==> src/rtl/eq_fir_tap_sequencer.sv <==
// eq_fir_tap_sequencer: time-multiplexed 16-tap symmetric FIR using one shared pre-add/multiply/accumulate
module eq_fir_tap_sequencer #(
    parameter logic [7:0] C0 = 8'd3,
    parameter logic [7:0] C1 = 8'd8,
    parameter logic [7:0] C2 = 8'd19,
    parameter logic [7:0] C3 = 8'd40,
    parameter logic [7:0] C4 = 8'd69,
    parameter logic [7:0] C5 = 8'd101,
    parameter logic [7:0] C6 = 8'd128,
    parameter logic [7:0] C7 = 8'd143,
    parameter int OUT_SHIFT = 10
) (
    input  logic        clk,
    input  logic        rst_n,
    input  logic        sample_valid,
    input  logic [7:0]  sample_in,
    input  logic        flush,
    output logic        busy,
    output logic        result_valid,
    output logic [19:0] result,
    output logic [7:0]  y_out,
    output logic        overrun
);
    typedef enum logic [1:0] {IDLE, MAC, DONE} state_t;
    state_t state, state_nxt;
    logic [7:0] hist [16];
    logic [3:0] wr_ptr, newest, idx_a, idx_b;
    logic [2:0] k;
    logic [19:0] acc, shifted;
    logic [7:0] coef;
    logic [8:0] pre;
    logic [16:0] prod;
    // tap pair k folds the k-th newest sample with the (15-k)-th newest
    assign idx_a = newest - {1'b0, k};
    assign idx_b = newest + 4'd1 + {1'b0, k};
    assign pre = {1'b0, hist[idx_a]} + {1'b0, hist[idx_b]};
    assign prod = {8'd0, pre} * {9'd0, coef};
    assign shifted = acc >> OUT_SHIFT;
    assign busy = state != IDLE;
    // coefficient select for the current folded tap pair
    always_comb begin
        coef = (k == 3'd0) ? C0 : (k == 3'd1) ? C1 : (k == 3'd2) ? C2 : (k == 3'd3) ? C3 :
               (k == 3'd4) ? C4 : (k == 3'd5) ? C5 : (k == 3'd6) ? C6 : C7;
    end
    // state register
    always_ff @(posedge clk or negedge rst_n) begin
        if (!rst_n) state <= IDLE;
        else state <= state_nxt;
    end
    // next state: accept in IDLE, eight MAC cycles, one DONE cycle
    always_comb begin
        state_nxt = IDLE;
        state_nxt = (state == IDLE) ? (sample_valid ? MAC : IDLE) :
                    (state == MAC)  ? ((k == 3'd7) ? DONE : MAC) : IDLE;
    end
    // history buffer, accumulator and registered outputs
    always_ff @(posedge clk or negedge rst_n) begin
        if (!rst_n) begin
            for (int i = 0; i < 16; i++) hist[i] <= '0;
            wr_ptr <= '0;
            newest <= '0;
            k <= '0;
            acc <= '0;
            result <= '0;
            y_out <= '0;
            result_valid <= 1'b0;
            overrun <= 1'b0;
        end else begin
            result_valid <= 1'b0;
            overrun <= sample_valid && busy;
            if (state == IDLE && sample_valid) begin
                hist[wr_ptr] <= sample_in;
                newest <= wr_ptr;
                wr_ptr <= wr_ptr + 4'd1;
                acc <= '0;
                k <= '0;
            end else if (state == IDLE && flush) begin
                for (int i = 0; i < 16; i++) hist[i] <= '0;
            end else if (state == MAC) begin
                acc <= acc + {3'd0, prod};
                k <= k + 3'd1;
            end else if (state == DONE) begin
                result <= acc;
                y_out <= (|shifted[19:8]) ? 8'hFF : shifted[7:0];
                result_valid <= 1'b1;
            end
        end
    end
endmodule
==> config.mk <==
export PLATFORM = ihp-sg13g2
export DESIGN_NAME = eq_fir_tap_sequencer
export DESIGN_NICKNAME = d
export VERILOG_FILES = /design/src/rtl/eq_fir_tap_sequencer.sv
export SDC_FILE = /design/constraint.sdc
export NUM_CORES = 1
export LEC_CHECK = 0
export ABC_AREA = 1
export BUFFER_PORTS_ARGS = -buffer_cell sg13g2_buf_4
export CORE_ASPECT_RATIO = 0.75
export CORE_MARGIN = 25
export CORE_UTILIZATION = 45
export CTS_CLUSTER_SIZE = 5
export DETAILED_ROUTE_END_ITERATION = 10
export REMOVE_ABC_BUFFERS = 1
export SLEW_MARGIN = 20
export SYNTH_ARGS = -nofsm -noshare
export SYNTH_HDL_FRONTEND = slang
export SYNTH_SLANG_ARGS = --single-unit
==> constraint.sdc <==
create_clock -name clk -period 5.6 [get_ports clk]
set_input_delay 0.56 -clock clk [delete_from_list [all_inputs] [get_ports clk]]
set_output_delay 0.56 -clock clk [all_outputs]
set_load 0.005 [all_outputs]
==> results of run 1 <==
[cells by family after synthesis]
group                     count (synthesis)  share of synthesized area (%)
DFF                                     191                           36.8
muxes                                     6                          0.428
and+or+nand+nor                         908                           28.9
AOI/OAI and AO/OA                       474                           17.3
buffers and inverters                   351                           11.4
xor gates and xnor gates                 90                           5.14
[final timing paths]
check,from,to
setup / recovery,k[0],acc[16]
hold / removal,hist[54],hist[54]
setup reg to reg,k[0],acc[16]
hold reg to reg,hist[54],hist[54]
max in group asynchronous,rst_n,hist[103]
min in group asynchronous,rst_n,hist[2]
[cell usage in the layout (no fill, tap or decap)]
cell type  count
mux2_1         6
nand3b_1      10
nor3_1         8
buf_2          8
nand3_1      119
a22oi_1       23
and2_1        19
a21oi_2        3
xnor2_1       57
nor2_1       147
buf_1        139
inv_4          5
nand2_2       84
dfrbpq_1     191
inv_2         10
buf_16        16
inv_1        211
buf_8         35
nor2_2         9
nand4_1        1
o21ai_1      297
nor2b_1       16
buf_4         42
a21oi_1      139
nor2b_2        1
nand2_1      467
or2_1          4
xor2_1        33
a21o_1        12
nand2b_1      20
nand2b_2       3
[per-stage QoR]
step / cell area (µm²) / setup WS [ns]
CTS: 26900 / 0.467
global route: 27000 / 0.101
detailed placement: 25400 / 0.502
floorplan: 23800 / -2.39
finish: 27000 / 0.658
global placement: 25400 / 0.627
[worst min-delay path: stages (launching register included)]
cell and delay (ns):
dfrbpq_1 0.17, nand2_1 0.04, o21ai_1 0.04
[sequential cells by signal (all words and copies together) (netlist names)]
register / cells
y_out: 8
result: 20
hist: 128
overrun: 1
newest: 4
k: 3
wr_ptr: 4
acc: 20
state: 2
result_valid: 1
[area by class of cell]
type | count | area, µm²
Clock buffer | 49 | 1500
Clock inverter | 1 | 5.44
Fill cell | 3464 | 28800
Inverter | 225 | 1270
Multi-Input combinational cell | 1478 | 13200
Sequential cell | 191 | 9360
Timing Repair Buffer | 191 | 1740
[repair_timing]
| item | 4_1_cts | 5_1_grt |
|---|---|---|
| setup buffers | 0 | 8 |
| setup endpoints to repair | 0 | 6 |
| endpoints found under the hold margin | 0 | 0 |
[routing by layer]
metal | vias up | global-route usage (%)
Metal1 | 6811 | -
Metal2 | 6015 | 18.6
Metal3 | 284 | 17.2
Metal4 | 4 | 0.0513
Metal5 | - | 0.0855
==> run metrics, run 1 <==
outcome=finished with violations; failing checks=max-fanout violations; Worst-path clk slew=0.03 ns; register area share after synthesis=36.8%; TAP cells=0; Overflow after GRT=0; fin crit share=88.2%; largest buffer count on any clock path=3; largest net degree at the start of global routing=17; num ports=43; Slew HR=77.9%; drt initial violations=662; synth cell count leaders=467 x nand2_1, 297 x o21ai_1, 210 x inv_1; syn avg cell area=12.6 µm²; hold crit path type=flop to flop; Die Ht=256 µm; Top Layer Used=Metal5; Rows=54; YS warnings=1; WP depth=49; ys flop type=dfrbpq_1; later-pin clock latency in the skew report=0.39 ns; drt pass-1 iters=5; R2R depth=49; Crit Path Category=flop to flop; Yosys cell types=31; setup tns final=0 ns; hold path depth=2; # DRC=0; initial antenna violation count=0; ant diodes=0; CP delay by family, top=simple AND/OR/NAND/NOR gates; CTS tree=done; CP Launch Type=flop; Yosys reg bits=191; pins over their fanout limit=1; Buf/Inv on CP=8; Syn Std Cell Area=25400 µm²; hold_ws=0.289 ns; DP Cell Count=2077; Num CTS Buffers=49; proportion of layout cells with a drive suffix above 1=10.1%; top cells by area, synth=dfrbpq_1 37%, nand2_1 13%, o21ai_1 11%, a21oi_1 5.0%, inv_1 4.5%; effective utilization at floorplan=45.5%; most frequent cell after synthesis=nand2_1; fmax=202 MHz; Tmin final=4.94 ns; DR WL Metal4=1630 µm; layout overhead on the synthesized area=6.42%; Worst Setup End Kind=flop; R2R Setup Slk=0.66 ns; CP max stage cell=dfrbpq_1; DR WL/cell=26.9 µm; PostCTS Resize Cnt=0; Tot GR Track Use=8.98%; vias in the first global route=13200; Root Buffer=buf_8; Layout Cells excl Fill=2135; Crit path largest cell delay=0.22 ns; drt via density=6.14; Final Hold Violating Endpoints=0; Yosys top cell area share=36.8%; Final Slew Violations=0; Metal3 WL=30200 µm; Nets=2148; max-capacitance violation count=0; Syn Inst Count=2020; routed wire length=57400 µm; global-route wire length before repair=88000 µm; WP data arrival=5.19 ns; Critical Path Fanout Max=8; Crit path required time=5.85 ns; RSZ-0062 raised after global routing=no; CP dominant cell by count=nand2_2; Fin Clk Skew=0.0112 ns; port bufs=42; core footprint=55800 µm²; CTS H-tree depth=5; Final Wtd Congestion=0.529; area leader, netlist=dfrbpq_1; final setup fails=0; die footprint=83000 µm²; antenna-violating nets left=0; Finished Core Util=48.4%; WL Metal2=25400 µm; Worst Tran Pin Value=0.553 ns; clk sinks=191; via count=13100; Post-DP HPWL=45900 µm; hold buffers post-CTS=0; Die W=324 µm
Power of run 1 is not shown: default switching activity piles up to over one toggle a cycle in this logic, so the estimate is an artifact.
==> run 2: changes to the inputs <==
==> constraint.sdc (replaced) <==
create_clock -name clk -period 5.6 [get_ports clk]
set_input_delay 0 -clock clk [delete_from_list [all_inputs] [get_ports clk]]
set_output_delay 0 -clock clk [all_outputs]
set_load 0.005 [all_outputs]
==> run 2 against run 1 <==
The run still ends with max-fanout violations unresolved. Sequential share of layout area shrank 0.17 points. Die area unchanged. Register-to-register slack lost 0.05 ns. Clock skew fell by 0.0011 ns. Routed wire length down 0.73%. Via count rose by 0.44%. Cell count up 0.33%. Hold slack got worse by 0.10 ns. Non-clock buffer count increased by 7. Fmax shrank 0.91%. Core utilization rose by 0.24 points. Critical path depth decreased by 10. Critical path type unchanged.
==> run metrics, run 2 (synthesized netlist as in run 1, its figures left out) <==
outcome=finished with violations; failing checks=max-fanout violations; clk sinks=191; global-route wire length before repair=86800 µm; DR WL/cell=26.6 µm; Post-DP HPWL=45300 µm; CP max stage cell=xnor2_1; Slew HR=77.9%; Final Slew Violations=0; Final Wtd Congestion=0.529; fmax=201 MHz; port bufs=42; Tmin final=4.99 ns; PostCTS Resize Cnt=0; max-capacitance violation count=0; largest buffer count on any clock path=3; Layout Cells excl Fill=2142; multi-input logic area=13200 µm²; drt pass-1 iters=7; routed wire length=57000 µm; Overflow after GRT=0; Nets=2155; antenna-violating nets left=0; Rows=54; largest net degree at the start of global routing=17; most frequent cells in the layout=467 x nand2_1, 297 x o21ai_1, 211 x inv_1; hold_ws=0.185 ns; CP delay by family, top=simple AND/OR/NAND/NOR gates; Tot GR Track Use=8.84%; CTS H-tree depth=5; Crit path largest cell delay=0.44 ns; die footprint=83000 µm²; Die W=324 µm; num ports=43; Largest regs=hist: 128 flops, acc: 20 flops, result: 20 flops; proportion of layout cells with a drive suffix above 1=10.1%; CTS tree=done; Die Ht=256 µm; DP Cell Count=2076; CP Launch Type=flop; Worst Setup End Kind=flop; Crit Path Category=flop to flop; final setup fails=0; largest register by flop count=hist; effective utilization at floorplan=45.5%; RSZ-0062 raised after global routing=no; Num CTS Buffers=49; core footprint=55800 µm²; Worst-path clk slew=0.03 ns; later-pin clock latency in the skew report=0.38 ns; initial antenna violation count=0; TAP cells=0; drt via density=6.15; setup tns final=0 ns; fin crit share=89.1%; hold crit path type=primary input to async pin; most common cell after layout, fill and taps aside=nand2_1; WP data arrival=5.23 ns; pins over their fanout limit=1; layout overhead on the synthesized area=6.95%; Final Hold Violating Endpoints=0; drt initial violations=675; vias in the first global route=13100; register area=9360 µm²; Worst Tran Pin Value=0.553 ns; ant diodes=0; CP dominant cell by count=nand2_2; Fin Clk Skew=0.0101 ns; Critical Path Fanout Max=8; max FFs per register=128; # DRC=0; Root Buffer=buf_8; Buf/Inv on CP=3; Crit path required time=5.84 ns; Fillers=3363; via count=13200
run 2: cell type report:
type / count / share of cell area, %
timing repair buffer: 198 / 6.89
clock inverter: 1 / 0.0200
multi-input combinational: 1478 / 48.5
sequential: 191 / 34.4
clock buffer: 49 / 5.53
inverter: 225 / 4.67
run 2: path summary, 6_finish.rpt:
kind | end | slack [ns] | cells after the start | startpoint
worst max-delay path | acc[16] | 0.61 | 39 | k[1]
worst min-delay path | hist[2] | 0.19 | 2 | rst_n
worst max register to register | acc[16] | 0.61 | 39 | k[1]
worst min register to register | hist[23] | 0.29 | 2 | hist[23]
max in group asynchronous | hist[62] | 4.11 | 7 | rst_n
min in group clk | hist[67] | 0.19 | 4 | sample_in[3]
run 2: per-layer routing:
layer | global-route usage, % | vias to the layer above | wire, µm
Metal4 | 0.0616 | 24 | 1890
Metal1 | - | 6841 | -
Metal2 | 18.0 | 5973 | 24900
Metal3 | 16.9 | 334 | 29600
Metal5 | 0.305 | - | 645
run 2: repair_timing:
action / in CTS / in global routing
hold endpoints to repair: 16 / 0
hold buffers: 9 / 0
endpoints found under the setup margin: 0 / 6
setup buffers: 0 / 7
run 2: per-stage QoR:
step / util (%) / setup WS (ns) / area (µm²)
finish: 48.7 / 0.613 / 27200
CTS: 48.5 / 0.462 / 27100
detailed placement: 45.5 / 0.478 / 25400
global route: 48.7 / 0.0223 / 27200
global placement: 45.5 / 0.629 / 25400
floorplan: - / -2.39 / 23800
run 2: worst register-to-register path: cells and delay by family (launching register included):
kind	cells	stage delay [ns]
and+or+nand+nor	23	2.23
AOI/OAI and AO/OA	10	1.11
xor gates and xnor gates	3	0.90
buffers and inverters	3	0.38
DFF	1	0.24
Power of run 2 is left out for the same reason.
==> run 3: changes to the inputs <==
--- a/config.mk
+++ b/config.mk
@@ -8,7 +8,7 @@
 export ABC_AREA = 1
 export BUFFER_PORTS_ARGS = -buffer_cell sg13g2_buf_4
 export CORE_ASPECT_RATIO = 0.75
-export CORE_MARGIN = 25
+export CORE_MARGIN = 22
 export CORE_UTILIZATION = 45
 export CTS_CLUSTER_SIZE = 5
 export DETAILED_ROUTE_END_ITERATION = 10
==> run 3 against run 2 <==
The flow still finishes with violations (max-fanout violations). Global-route usage rose by 0.45 points. Critical endpoint is now acc[19]. Count of clock-buffer cells in the layout did not move. First-iteration DRC count fell by 5.8%. Via count rose by 0.71%. Register-to-register slack got worse by 0.07 ns.
==> run metrics, run 3 (synthesized netlist as in run 1, its figures left out) <==
Crit path required time=5.86 ns; global-route wire length before repair=87100 µm; initial antenna violation count=0; vias in the first global route=13300; CP Launch Type=flop; Post-DP HPWL=45500 µm; Final Slew Violations=0; via count=13300; failing checks=max-fanout violations; Buf/Inv on CP=8; Crit Path Category=flop to flop; Worst Setup End Kind=flop; CTS tree=done; CP delay by family, top=simple AND/OR/NAND/NOR gates; Die Ht=250 µm; Num CTS Buffers=49; Worst Setup SP=k[0]; CP dominant cell by count=nand2_2; hold crit path type=primary input to flop; drt initial violations=636; Slew HR=79.2%; Final Hold Violating Endpoints=0; drt via density=6.19; Worst Tran Pin Value=0.522 ns; Root Buffer=buf_8; DR WL Metal4=1950 µm; ant diodes=0; outcome=finished with violations; Tot GR Track Use=9.28%; reg2reg start=k[0]; Top Layer Used=Metal5; Critical Path Fanout Max=8; Fin Clk Skew=0.00925 ns; Layout Cells excl Fill=2143; Crit path largest cell delay=0.24 ns; max FFs per register=128; WL Metal2=24900 µm; Worst-path clk slew=0.03 ns; RSZ-0062 raised after global routing=no; layout overhead on the synthesized area=6.86%; fmax=198 MHz; R2R Setup Slk=0.54 ns; clk sinks=191; Largest regs=hist: 128 flops, acc: 20 flops, result: 20 flops; later-pin clock latency in the skew report=0.38 ns; Tmin final=5.06 ns; largest register by flop count=hist; pins over their fanout limit=1; fin crit share=90.4%; Rows=54; die footprint=79500 µm²; final setup fails=0; worst reg2reg path endpoint=acc[19]; antenna-violating nets left=0; routed wire length=57000 µm; Nets=2156; CP max stage cell=buf_1; num ports=43; port bufs=42; Final Wtd Congestion=0.532; DR WL/cell=26.6 µm; WP data arrival=5.32 ns; proportion of layout cells with a drive suffix above 1=10.1%; TAP cells=0; Overflow after GRT=0; max-capacitance violation count=0; largest buffer count on any clock path=3; core footprint=55900 µm²; largest net degree at the start of global routing=17; drt pass-1 iters=5; critical path endpoint=acc[19]; DP Cell Count=2076; most common cell after layout, fill and taps aside=nand2_1; R2R depth=48; Metal3 WL=29700 µm; Die W=318 µm; effective utilization at floorplan=45.4%; WP depth=48; most frequent cells in the layout=467 x nand2_1, 297 x o21ai_1, 211 x inv_1; CTS H-tree depth=5; # DRC=0
[run 3: metal layers]
| layer | GRT usage (%) | up-vias |
|---|---|---|
| Metal2 | 19.1 | 6049 |
| Metal4 | 0.158 | 14 |
| Metal5 | 0.162 | - |
| Metal1 | - | 6834 |
| Metal3 | 17.7 | 369 |
[run 3: cell type report]
type / instances / area, µm²
clock buffers: 49 / 1500
repair buffers: 199 / 1850
inverters: 225 / 1270
fillers: 3438 / 28800
multi-input cells: 1478 / 13200
flip-flops and latches: 191 / 9360
clock inverters: 1 / 5.44
[run 3: worst min path at each step]
stage / end / startpoint / cells past startpoint / slack, ns
2_1_floorplan: acc[0] / rst_n / 0 / 0.1
3_3_place_gp: hist[71] / sample_in[7] / 3 / 0.18
3_5_place_dp: hist[71] / sample_in[7] / 3 / 0.18
4_1_cts: wr_ptr[0] / sample_valid / 4 / 0.13
5_1_grt: wr_ptr[0] / sample_valid / 4 / 0.16
6_report: wr_ptr[0] / sample_valid / 4 / 0.17
[run 3: through the flow]
step	util [%]	hold WS, ns	TNS [ns]	setup WS (ns)	cell area [µm²]
final	48.5	0.168	0	0.538	27200
after global placement	45.5	0.184	0	0.730	25400
after CTS	48.4	0.129	0	0.468	27100
after detailed placement	45.5	0.182	0	0.464	25400
after global routing	48.5	0.161	0	0.100	27200
after floorplan	-	0.0970	-34.05	-2.39	23800
[run 3: what timing repair did]
item,4_1_cts,5_1_grt
hold endpoints to repair,24,0
resized for setup,0,0
setup buffers,0,8
endpoints found under the setup margin,0,6
hold buffers,9,0
[run 3: worst reg2reg max path: cells and delay by family (launching register included)]
family | cells | stage delay [ns]
buffers and inverters | 8 | 1.12
AO/OA/AOI/OAI | 2 | 0.26
AND/OR/NAND/NOR | 32 | 2.44
XOR/XNOR | 6 | 0.91
flip-flops | 1 | 0.22
Power of run 3 is left out for the same reason.
